$ cat src/rtl/ir_frame_ctrl.sv
// ir_frame_ctrl: IR receive-path frame sequencer.
//
// Measures each high interval on the IR line, classifies it as a leader,
// a 1-bit, a 0-bit or a timeout, and assembles NBITS bits MSB-first into a
// frame. The frame is offered downstream with a valid/ready handshake.
//
// Ports:
//   clk_i          single rising-edge clock
//   reset_i        synchronous, active-high reset
//   ir_i           raw asynchronous IR line
//   frame_ready_i  downstream accepts the frame
//   frame_o        assembled frame, MSB = first bit received
//   frame_valid_o  frame available, held until accepted
//   busy_o         high while a frame is being received
//   error_o        one-cycle pulse on a timeout during reception
//   overrun_o      one-cycle pulse when a leader arrives while a frame is pending

module ir_frame_ctrl #(
    parameter int unsigned NBITS         = 32,
    parameter int unsigned ONE_THRESH    = 1000,
    parameter int unsigned LEADER_THRESH = 1800,
    parameter int unsigned TIMEOUT       = 177127
) (
    input  logic             clk_i,
    input  logic             reset_i,
    input  logic             ir_i,
    input  logic             frame_ready_i,
    output logic [NBITS-1:0] frame_o,
    output logic             frame_valid_o,
    output logic             busy_o,
    output logic             error_o,
    output logic             overrun_o
);

    localparam int unsigned CntW = $clog2(NBITS + 1);
    localparam logic [31:0] SatVal = 32'(TIMEOUT + 1);
    localparam logic [CntW-1:0] LastBit = CntW'(NBITS - 1);

    typedef enum logic [1:0] {StIdle, StRecv, StValid} state_e;

    // Synchronizer and edge-detect delay
    logic ir_meta_q, ir_s_q, ir_q;

    // Interval counter
    logic [31:0] len_q, len_d;

    state_e            state_q, state_d;
    logic [NBITS-1:0]  shift_q, shift_d;
    logic [CntW-1:0]   bit_cnt_q, bit_cnt_d;
    logic [NBITS-1:0]  frame_q, frame_d;
    logic              error_q, error_d;
    logic              overrun_q, overrun_d;

    logic              fall;
    logic              in_range;
    logic              ev_leader;
    logic              ev_bit;
    logic              ev_timeout;
    logic              bit_val;
    logic [NBITS-1:0]  shifted;

    always_ff @(posedge clk_i) begin
        if (reset_i) begin
            ir_meta_q <= 1'b0;
            ir_s_q    <= 1'b0;
            ir_q      <= 1'b0;
        end else begin
            ir_meta_q <= ir_i;
            ir_s_q    <= ir_meta_q;
            ir_q      <= ir_s_q;
        end
    end

    // Saturating at TIMEOUT+1 keeps an endless high from wrapping and
    // re-triggering the timeout.
    always_comb begin
        len_d = 32'd0;
        if (ir_s_q) begin
            len_d = (len_q == SatVal) ? len_q : len_q + 32'd1;
        end
    end

    always_ff @(posedge clk_i) begin
        if (reset_i) begin
            len_q <= 32'd0;
        end else begin
            len_q <= len_d;
        end
    end

    // len_q still holds the high-cycle count in the cycle the fall is seen.
    assign fall       = ~ir_s_q & ir_q;
    assign in_range   = (len_q <= TIMEOUT);
    assign ev_leader  = fall && in_range && (len_q > LEADER_THRESH);
    assign ev_bit     = fall && in_range && (len_q <= LEADER_THRESH);
    assign bit_val    = (len_q > ONE_THRESH);
    assign ev_timeout = ir_s_q && (len_q == TIMEOUT);
    assign shifted    = (shift_q << 1) | NBITS'(bit_val);

    always_comb begin
        state_d   = state_q;
        shift_d   = shift_q;
        bit_cnt_d = bit_cnt_q;
        frame_d   = frame_q;
        error_d   = 1'b0;
        overrun_d = 1'b0;
        unique case (state_q)
            StIdle: begin
                if (ev_leader) begin
                    state_d   = StRecv;
                    shift_d   = '0;
                    bit_cnt_d = '0;
                end
            end
            StRecv: begin
                if (ev_timeout) begin
                    error_d   = 1'b1;
                    state_d   = StIdle;
                    shift_d   = '0;
                    bit_cnt_d = '0;
                end else if (ev_leader) begin
                    shift_d   = '0;
                    bit_cnt_d = '0;
                end else if (ev_bit) begin
                    shift_d = shifted;
                    if (bit_cnt_q == LastBit) begin
                        frame_d   = shifted;
                        bit_cnt_d = '0;
                        state_d   = StValid;
                    end else begin
                        bit_cnt_d = bit_cnt_q + CntW'(1);
                    end
                end
            end
            StValid: begin
                // The pending frame wins; a new leader is only reported.
                if (ev_leader) begin
                    overrun_d = 1'b1;
                end
                if (frame_ready_i) begin
                    state_d = StIdle;
                end
            end
            default: begin
                state_d = StIdle;
            end
        endcase
    end

    always_ff @(posedge clk_i) begin
        if (reset_i) begin
            state_q   <= StIdle;
            shift_q   <= '0;
            bit_cnt_q <= '0;
            frame_q   <= '0;
            error_q   <= 1'b0;
            overrun_q <= 1'b0;
        end else begin
            state_q   <= state_d;
            shift_q   <= shift_d;
            bit_cnt_q <= bit_cnt_d;
            frame_q   <= frame_d;
            error_q   <= error_d;
            overrun_q <= overrun_d;
        end
    end

    assign frame_o       = frame_q;
    assign frame_valid_o = (state_q == StValid);
    assign busy_o        = (state_q == StRecv);
    assign error_o       = error_q;
    assign overrun_o     = overrun_q;

endmodule

$ cat config.mk
export PLATFORM = ihp-sg13g2
export DESIGN_NAME = ir_frame_ctrl
export DESIGN_NICKNAME = d
export VERILOG_FILES = /design/src/rtl/ir_frame_ctrl.sv
export SDC_FILE = /design/constraint.sdc
export NUM_CORES = 1
export LEC_CHECK = 0
export ABC_AREA = 1
export BUFFER_PORTS_ARGS = -buffer_cell sg13g2_buf_2
export CAP_MARGIN = 0
export CORE_ASPECT_RATIO = 1.4
export CORE_MARGIN = 17
export CORE_UTILIZATION = 50
export CTS_CLUSTER_DIAMETER = 60
export DETAILED_ROUTE_END_ITERATION = 8
export PLACE_DENSITY = 0.73
export SLEW_MARGIN = 20
export SYNTH_ARGS = -nofsm -noshare
export SYNTH_HDL_FRONTEND = slang
export SYNTH_SLANG_ARGS = --single-unit
$ cat constraint.sdc
create_clock -name clk_i -period 1.6 [get_ports clk_i]
set_clock_uncertainty 0.2 [all_clocks]
set_input_delay 0.32 -clock clk_i [delete_from_list [all_inputs] [get_ports clk_i]]
set_output_delay 0.32 -clock clk_i [all_outputs]
set_load 0.05 [all_outputs]
==> out/results.tsv, run 1 <==
metric	value	unit
multi_input_area	0.00435	mm^2
hold_path_depth	2	
yosys-top-cells-area	dfrbpq_1 (53%), nor2_1 (8.9%), nand2_1 (7.3%)	
clkLatencyLatePin	0.30	ns
antenna_found_initial	0	
max_cap_violations	0	
drc	0	
synthSimpleGateAreaFrac	31.6	%
path_max_fanout	8	
grt.total_usage	8.13	%
critPathKind	flip-flop to flip-flop	
first_pass_iters	4	
clockRootBuffer	buf_8	
rr_endpoint	shift_q[16]	
yosys.area.top_type	dfrbpq_1	
metal2_usage	24.9	%
area_growth	40.2	%
synthCells	649	
yosysWarnings	1	
ys.flop_type	dfrbpq_1	
num-fill-cells	855	
postRouteAntennaNets	0	
synth_top_area_share	52.7	%
worstHoldEndpoint	ir_meta_q	
worstPathArrival	1.88	ns
ff2ff_path_depth	16	
setup_viol	88	
final_hold_viol_count	0	
tightestPinTransition	0.224	ns
layout-drive-gt1-share	30.4	%
rsz0062_at_grt	yes	
max_clock_freq	524	MHz
synth_xor_xnor_area_share	0.578	%
hpwl	13100	um
syn_area	0.0100	mm^2
endpoint_kind	flip-flop	
hold_class	input port to flip-flop	
routedWlPerCell	19.1	um
grt_pass1_wl	29700	um
cts_num_sinks	108	
clk_path_buf_depth	2	
core	0.0193	mm^2
drv_fanout	1	
synth_comb_area_leader	simple AND/OR/NAND/NOR gates	
r2r_setup_slack	-0.31	ns
grt_pass1_vias	4803	
ys_seq_elements	108	
maxSlewViolCount	0	
ff_latch_area	0.00530	mm^2
wl_metal3	5920	um
htree_levels	4	
fp.dieW	154	um
muxShareOfSynthArea	0	%
fin_util	72.8	%
hp-start	reset_i	
rr_startpoint	len_q[20]	
vias	4919	
yosysUniqueCellTypes	31	
n_tap_cell	0	
drt-vias-per-instance	5.02	
dp_slack	-0.209	ns
start_util	51.9	%
wl_metal2	11900	um
place.port_buffers	39	
startpoint_type	flip-flop	
num_antenna_cells	0	
ios	40	
synth_compound_area_share	6.36	%
cts.clk_slew.worst_paths	0.03	ns
fin_crit	1.91	ns
wl_metal4	870	um
synth_seq_area_share	52.7	%
outcome	finished with violations	
use_metal4	0.330	%
ir_drop	10.0	mV
violations	fanout limit, setup timing	
overflow	0	
place_congestion	0.443	
synth_area_per_cell	15.5	um^2
fin_nets	970	
first_iter_violations	366	
p_per_area	435	mW/mm^2
dieArea	0.0310	mm^2
routed_wl	18700	um
cts_tree	built	
maxSlewHeadroom	91.1	%
fp.dieH	202	um
crit_required	1.58	ns
cts_buffers	17	
metal3_usage	9.09	%
row_count	43	
busiest_layer	Metal2	
fin_crit_sh	119	%
fin_ws	-0.308	ns
grt_max_degree	17	
p_leak	437	nW
## what timing repair did
item                                   CTS  global route
resized for setup                      104            84
setup endpoints to repair               87            92
endpoints found under the hold margin    1             0
pin swaps                               41            43
setup buffers                           39            11
cloned                                   0             0
hold buffers                             1             0
## cell usage after synthesis (10+ instances only)
cell type	n
nand3_1	12
o21ai_1	29
nor2b_1	32
nor3_1	32
inv_1	50
nand2_2	12
nand2_1	101
nor2_2	29
buf_2	10
a21oi_1	39
nor2_1	123
dfrbpq_1	108
## power breakdown
group,switching (mW),internal [mW]
Sequential,0.000706,3.66
Clock,0.796,1.58
Combinational,0.0727,0.0182
## how the worst max path moves through the flow
stage	cells past startpoint	end	from	slack [ns]
5_1_grt	17	shift_q[23]	len_q[27]	-0.43
3_5_place_dp	11	frame_o[27]	len_q[0]	-0.21
2_1_floorplan	16	shift_q[13]	len_q[8]	0.003
6_report	16	shift_q[16]	len_q[20]	-0.31
4_1_cts	15	bit_cnt_q[1]	len_q[25]	-0.17
3_3_place_gp	15	shift_q[9]	len_q[25]	-0.14
## cells in the final DEF (no fill, tap or decap), types with 25 or more instances in the layout
cell,Yosys,final
nor2_2,29,67
tiehi,1,108
nor2_1,123,85
nor2b_1,32,28
buf_1,7,135
inv_1,50,47
nand2_1,101,62
nand2_2,12,51
buf_2,10,65
dfrbpq_1,108,103
o21ai_1,29,29
buf_16,3,25
## registers in the layout, summed over array words and instances (netlist names)
name,count
ir_meta_q,1
shift_q,31
frame_o,32
state_q,2
bit_cnt_q,6
overrun_o,1
ir_s_q,1
error_o,1
len_q,32
ir_q,1
## cell type report
class | count | area share, %
multi-input combinational | 450 | 30.9
clock buffer | 28 | 5.89
sequential | 108 | 37.6
clock inverter | 4 | 0.155
timing repair buffer | 224 | 17.4
tie | 108 | 5.57
inverter | 57 | 2.44
## logic make-up (layout without fill, tap and decap cells)
kind of cell / after synthesis / after routing
compound gates: 70 / 70
xor+xnor: 4 / 4
simple gates: 376 / 376
other cells: 1 / 108
flops: 108 / 108
buf+inv: 90 / 313
## worst max-delay path: stages (launching register included)
cell,delay [ns]
dfrbpq_2,0.19
inv_2,0.04
nand2b_1,0.09
nor3_2,0.13
nand2_2,0.10
nor2_2,0.10
nand3_1,0.15
buf_2,0.13
nor2_2,0.06
nor2_2,0.06
a21oi_2,0.07
nand2_2,0.10
buf_8,0.12
buf_16,0.09
nand2b_1,0.04
nand2_1,0.06
nor2_1,0.06
## through the flow
step / instances / instance area (um^2) / hold slack, ns / power (mW) / TNS [ns]
after detailed placement: 905 / 11900 / 0.0525 / 3.77 / -10.61
final: 979 / 14100 / 0.0338 / 6.13 / -17.38
after CTS: 974 / 13700 / 0.0180 / 6.16 / -9.72
after global placement: 903 / 11900 / 0.0499 / 3.77 / -5.89
after global routing: 979 / 14100 / 0.0381 / 6.28 / -28.02
after floorplan: 756 / 10800 / 0.0464 / 3.76 / 0
## per-layer routing
| metal | vias to the layer above | part of all wire [%] |
|---|---|---|
| Metal1 | 2676 | - |
| Metal2 | 2114 | 64 |
| Metal3 | 129 | 32 |
| Metal4 | 0 | 4.7 |
| Metal5 | - | 0 |
Note: power is estimated with default switching activity, not from simulation.
==> inputs of run 2 (changes only) <==
--- a/config.mk
+++ b/config.mk
@@ -5,10 +5,9 @@
 export SDC_FILE = /design/constraint.sdc
 export NUM_CORES = 1
 export LEC_CHECK = 0
-export ABC_AREA = 1
 export BUFFER_PORTS_ARGS = -buffer_cell sg13g2_buf_2
 export CAP_MARGIN = 0
-export CORE_ASPECT_RATIO = 1.4
+export CORE_ASPECT_RATIO = 0.6
 export CORE_MARGIN = 17
 export CORE_UTILIZATION = 50
 export CTS_CLUSTER_DIAMETER = 60
==> run 2 against run 1 <==
Compared with the run above:
- the run still ends with fanout limit, setup timing unresolved
- core utilization grew 0.075 points
- setup slack gained 0.012 ns
- maximum frequency rose by 0.64%
- routed wire length down 2.8%
- critical path type unchanged
- largest cell class unchanged
- largest power group unchanged
==> out/results.tsv, run 2 <==
metric	value	unit	change
outcome	finished with violations		
violations	fanout limit, setup timing		
drt-vias-per-instance	5.47		+8.9%
postRouteAntennaNets	0		unchanged
synth.most_common_cell	dfrbpq_1		
vias	4513		-8.3%
hold_class	flip-flop to flip-flop		
yosys-top-cells-count	dfrbpq_1 (108), nand2_1 (85), nor2_1 (40)		
clkLatencyLatePin	0.30	ns	about the same
grt.total_usage	8.46	%	+0.33 points
setup_viol	79		-10%
final_common_cell	tiehi		
worstPathArrival	1.86	ns	-0.02 ns
drc	0		unchanged
max_cap_violations	0		unchanged
cts.clk_slew.worst_paths	0.03	ns	about the same
dieArea	0.0295	mm^2	-4.8%
first_iter_violations	327		-11%
grt_pass1_vias	4774		-0.60%
core	0.0180	mm^2	-7.1%
num_antenna_cells	0		unchanged
first_pass_iters	5		+1
htree_levels	4		unchanged
num-fill-cells	784		-8.3%
clk_path_buf_depth	2		unchanged
fp.dieW	211	um	+37%
drv_fanout	1		unchanged
start_util	52.2	%	+0.26 points
most-common-layout-cells	tiehi (108), buf_1 (106), dfrbpq_1 (101), buf_2 (62), nand2_1 (43)		
grt_max_degree	17		unchanged
wl_metal3	7960	um	+34%
tightestPinTransition	0.276	ns	+0.0528 ns
ys_seq_elements	108		unchanged
synthCells	545		-16%
hpwl	13200	um	+0.58%
maxSlewViolCount	0		unchanged
ys.flop_type	dfrbpq_1		
yosys-top-cells-area	dfrbpq_1 (56%), nand2_1 (6.6%), a21oi_1 (3.8%)		
p_per_area	459	mW/mm^2	+5.4%
row_count	27		-37%
yosysUniqueCellTypes	32		+3.2%
setup_tns	-19.24	ns	-1.86 ns
antenna_found_initial	0		unchanged
fin_nets	827		-15%
layout-drive-gt1-share	25.1	%	-5.3 points
clockRootBuffer	buf_8		
synth_top_area_share	56.4	%	+3.7 points
p_leak	399	nW	-8.7%
wl_metal2	9450	um	-21%
path_max_fanout	5		-3
synth_seq_area_share	56.4	%	+3.7 points
routedWlPerCell	22.0	um	+15%
startpoint_type	flip-flop		
yosys.area.top_type	dfrbpq_1		
rsz0062_at_grt	yes		
grt_pass1_wl	29300	um	-1.4%
cts_tree	built		
max_clock_freq	528	MHz	+0.64%
wl_metal4	760	um	-13%
area_growth	39.7	%	
fin_ws	-0.296	ns	+0.0122 ns
endpoint_kind	flip-flop		
r2r_setup_slack	-0.30	ns	about the same
cts_buffers	17		unchanged
maxSlewHeadroom	89.0	%	-2.1 points
place_congestion	0.460		+4.0%
syn_area	0.00938	mm^2	-6.6%
routed_wl	18200	um	-2.8%
synth_area_per_cell	17.2	um^2	+11%
fin_crit_sh	118	%	-0.76 points
ir_drop	17.5	mV	+75%
totalPowerFinal	6.01	mW	-2.0%
fp.dieH	140	um	-31%
ios	40		unchanged
fin_crit	1.90	ns	-0.0122 ns
n_tap_cell	0		unchanged
final_hold_viol_count	0		unchanged
yosysWarnings	1		unchanged
crit_required	1.56	ns	-0.02 ns
cts_num_sinks	108		unchanged
place.port_buffers	39		unchanged
critPathKind	flip-flop to flip-flop		
overflow	0		unchanged
run 2: timing repair:
action | in CTS | in global routing
hold buffers | 1 | 0
cloned | 0 | 0
endpoints found under the hold margin | 1 | 0
gates resized for setup | 91 | 51
pin swaps | 39 | 43
setup buffers | 18 | 14
endpoints found under the setup margin | 84 | 91
run 2: routing by layer:
| layer | share of wire, % | global-route usage, % |
|---|---|---|
| Metal2 | 52 | 21.3 |
| Metal3 | 44 | 13.4 |
| Metal4 | 4.2 | 0.184 |
| Metal5 | 0 | 0 |
run 2: worst paths after layout:
check,startpoint,endpoint,depth (start not counted)
setup / recovery,len_q[22],shift_q[2],10
hold / removal,ir_meta_q,ir_s_q,1
setup reg to reg,len_q[22],shift_q[2],10
hold reg to reg,ir_meta_q,ir_s_q,1
run 2: kinds of logic (layout without fill, tap and decap cells):
kind of cell | count (synthesis) | in the layout | share of synthesized area, %
simple gates | 253 | 253 | 24.2
xor+xnor | 28 | 28 | 4.33
flops | 108 | 108 | 56.4
compound gates | 84 | 84 | 9.07
other cells | 1 | 108 | 0.0774
mux | 1 | 1 | 0.193
buf+inv | 70 | 243 | 5.71
run 2: where the power goes:
group	total (mW)	internal [mW]	switching, mW
clock network	2.26	1.50	0.759
logic	0.0831	0.0148	0.0682
registers	3.66	3.66	0.00182
total	6.01	5.18	0.829
run 2: critical path, cell delays in order, from the launching register on:
cell      delay (ns)
dfrbpq_1        0.18
nor4_2          0.15
buf_2           0.12
and4_2          0.20
buf_1           0.09
nand4_1         0.12
a221oi_1        0.17
buf_2           0.14
nand3_1         0.14
buf_2           0.15
o21ai_1         0.10
run 2: per-stage QoR:
stage	instance area (um^2)	hold WS (ns)	instances	setup WS, ns	utilization, %
6_report	13100	0.0618	825	-0.296	72.9
3_5_place_dp	11300	0.0536	783	-0.271	63.0
4_1_cts	12700	0.0675	821	-0.249	70.9
2_1_floorplan	10200	0.0464	652	-0.288	-
3_3_place_gp	11300	0.0507	783	-0.276	63.0
5_1_grt	13100	0.0542	825	-0.398	72.9
run 2: layout make-up:
type | instances | area [um^2] | share of cell area [%]
clock buffer | 17 | 749 | 5.72
tie | 108 | 784 | 5.98
timing repair buffer | 195 | 2100 | 16.1
sequential | 108 | 5300 | 40.5
clock inverter | 4 | 21.8 | 0.166
multi-input combinational | 366 | 3990 | 30.4
inverter | 27 | 147 | 1.12
==> inputs of run 3 (changes only) <==
--- a/config.mk
+++ b/config.mk
@@ -9,10 +9,10 @@
 export CAP_MARGIN = 0
 export CORE_ASPECT_RATIO = 0.6
 export CORE_MARGIN = 17
-export CORE_UTILIZATION = 50
+export CORE_UTILIZATION = 45
 export CTS_CLUSTER_DIAMETER = 60
 export DETAILED_ROUTE_END_ITERATION = 8
-export PLACE_DENSITY = 0.73
+export PLACE_DENSITY = 0.67
 export SLEW_MARGIN = 20
 export SYNTH_ARGS = -nofsm -noshare
 export SYNTH_HDL_FRONTEND = slang
==> run 3 against run 2 <==
Compared with the run above:
- critical path depth is 2 higher
- highest routed layer unchanged
- count of clock-buffer cells in the layout stayed put
- final area is 0.86% lower
- largest cell class unchanged
- core utilization is 9.1 points lower
- the run still ends with fanout limit, setup timing unresolved
- die area is 8.8% higher
==> out/results.tsv, run 3 (synthesized netlist as in run 2, its figures left out) <==
metric	value	unit	change
outcome	finished with violations		
violations	fanout limit, setup timing		
fin_nets	827		unchanged
ff2ff_path_depth	12		+2
most-common-layout-cells	tiehi (108), buf_1 (102), dfrbpq_1 (100), buf_2 (69), nand2_1 (50)		
drc	0		unchanged
final_hold_viol_count	0		unchanged
num_antenna_cells	0		unchanged
max_cap_violations	0		unchanged
final_common_cell	tiehi		
n_tap_cell	0		unchanged
fp.dieW	220	um	+4.5%
dieArea	0.0321	mm^2	+8.8%
core	0.0204	mm^2	+13%
max_stage_delay	0.21	ns	about the same
tightestPinTransition	0.261	ns	-0.0156 ns
rsz0062_at_grt	yes		
worstPathCellList	nor4_2 > nand4_1 > buf_2 > nor3_2 > buf_2 > nand2_2 > buf_1 > or4_1 > buf_8 > buf_2 > nand2_1 > a21oi_1		
fin_area	0.0130	mm^2	-0.86%
wl_metal3	8200	um	+3.1%
fp.dieH	146	um	+4.1%
fin_ws	-0.214	ns	+0.0820 ns
ir_drop	20.6	mV	+18%
cpLargestDelayFamily	simple AND/OR/NAND/NOR gates		
cts_num_sinks	108		unchanged
grt_pass1_wl	29100	um	-0.56%
place.port_buffers	39		unchanged
crit_buf_inv	5		+1
p_comb_share	1.4	%	about the same
ios	40		unchanged
row_count	29		+7.4%
hold_class	input port to flip-flop		
routedWlPerCell	21.7	um	-1.3%
p_leak	545	nW	+37%
maxSlewViolCount	0		unchanged
grt_pass1_vias	4663		-2.3%
first_iter_violations	248		-24%
switching_share	13.9	%	+0.070 points
slowest_stage	or4_1		
final_cells	825		unchanged
layout-drive-gt1-share	24.7	%	-0.36 points
clockRootBuffer	buf_8		
clk_path_buf_depth	2		unchanged
wl_metal2	9410	um	-0.36%
routed_wl	17900	um	-1.3%
p_clk_share	37.7	%	about the same
area_growth	38.5	%	
start_util	46.0	%	-6.1 points
endpoint_kind	flip-flop		
grt_max_degree	17		unchanged
postRouteAntennaNets	0		unchanged
p_per_area	463	mW/mm^2	+0.94%
hpwl	13300	um	+0.98%
dpl-instance-area	0.0113	mm^2	-0.70%
vias	4384		-2.9%
wl_metal4	312	um	-59%
overflow	0		unchanged
antenna_found_initial	0		unchanged
cts_tree	built		
crit_required	1.57	ns	about the same
p_seq_share	60.9	%	about the same
dp_cells	778		-0.64%
first_pass_iters	4		-1
intPower	5.18	mW	about the same
cts_buffers	17		unchanged
dp_slack	-0.341	ns	-0.0699 ns
path_max_fanout	8		+3
drt-vias-per-instance	5.31		-2.9%
worstPathArrival	1.78	ns	-0.08 ns
p_switching	0.834	mW	+0.58%
maxSlewHeadroom	89.6	%	+0.62 points
clkLatencyLatePin	0.30	ns	about the same
r2r_setup_slack	-0.21	ns	+0.08 ns
fin_crit	1.81	ns	-0.0820 ns
critPathKind	flip-flop to flip-flop		
grt.total_usage	7.63	%	-0.83 points
path_common_cell	buf_2		
drv_fanout	1		unchanged
cp.depth	12		+2
fin_crit_sh	113	%	-5.1 points
startpoint_type	flip-flop		
cts.clk_slew.worst_paths	0.03	ns	about the same
max_clock_freq	551	MHz	+4.5%
hold_path_depth	3		+2
setup_viol	76		-3.8%
htree_levels	4		unchanged
place_congestion	0.475		+3.2%
totalPowerFinal	6.01	mW	about the same
## run 3: changes by cell type in the layout (fill, tap and decap cells not counted), moves of 4 or more
cell	change
nand2_2	-7
buf_1	-4
buf_8	-6
nand2_1	+7
a21oi_2	-9
buf_4	+4
buf_2	+7
a21oi_1	+9
## run 3: repair_timing
| action | CTS | global route |
|---|---|---|
| hold buffers | 1 | 0 |
| setup buffers | 24 | 13 |
| pin swaps | 66 | 23 |
| gates resized for setup | 62 | 74 |
| endpoints found under the hold margin | 1 | 0 |
| cloned | 0 | 0 |
| endpoints found under the setup margin | 80 | 92 |
## run 3: cell type report
| type | count | area, um^2 |
|---|---|---|
| Clock buffer | 17 | 749 |
| Clock inverter | 4 | 21.8 |
| Fill cell | 1030 | 7380 |
| Inverter | 27 | 147 |
| Multi-Input combinational cell | 366 | 3970 |
| Sequential cell | 108 | 5310 |
| Tie cell | 108 | 784 |
| Timing Repair Buffer | 195 | 2010 |
## run 3: tightest hold or removal path, delay by kind of cell
| kind | cells | cell delay [ns] |
|---|---|---|
| compound gates | 1 | 0.05 |
| simple gates | 1 | 0.07 |
| buf+inv | 1 | 0.06 |
## run 3: path summary, 6_finish.rpt
path                 start          end
min          frame_ready_i   state_q[1]
min reg2reg      ir_meta_q       ir_s_q
max reg2reg      len_q[31]  frame_o[21]
max              len_q[31]  frame_o[21]
## run 3: per-stage QoR
step	hold slack, ns	utilization (%)	TNS, ns
after floorplan	0.0464	-	-6.25
after global placement	0.0504	55.3	-15.92
after detailed placement	0.0508	55.3	-18.70
after CTS	0.0230	61.3	-9.66
after global routing	0.0345	63.8	-23.46
final	0.0424	63.8	-13.05
## run 3: routing by layer
layer	share of wire (%)	GRT usage [%]
Metal5	0	0
Metal4	1.7	0.0274
Metal3	46	12.8
Metal2	53	18.3
## run 3: power by group through the flow
stage / Clock [mW] / Sequential (mW) / Combinational (mW)
finish: 2.27 / 3.66 / 0.0818
global route: 2.41 / 3.66 / 0.0930
CTS: 2.31 / 3.66 / 0.0718
detailed placement: 0 / 3.69 / 0.0673
global placement: 0 / 3.69 / 0.0660
floorplan: 0 / 3.69 / 0.0518
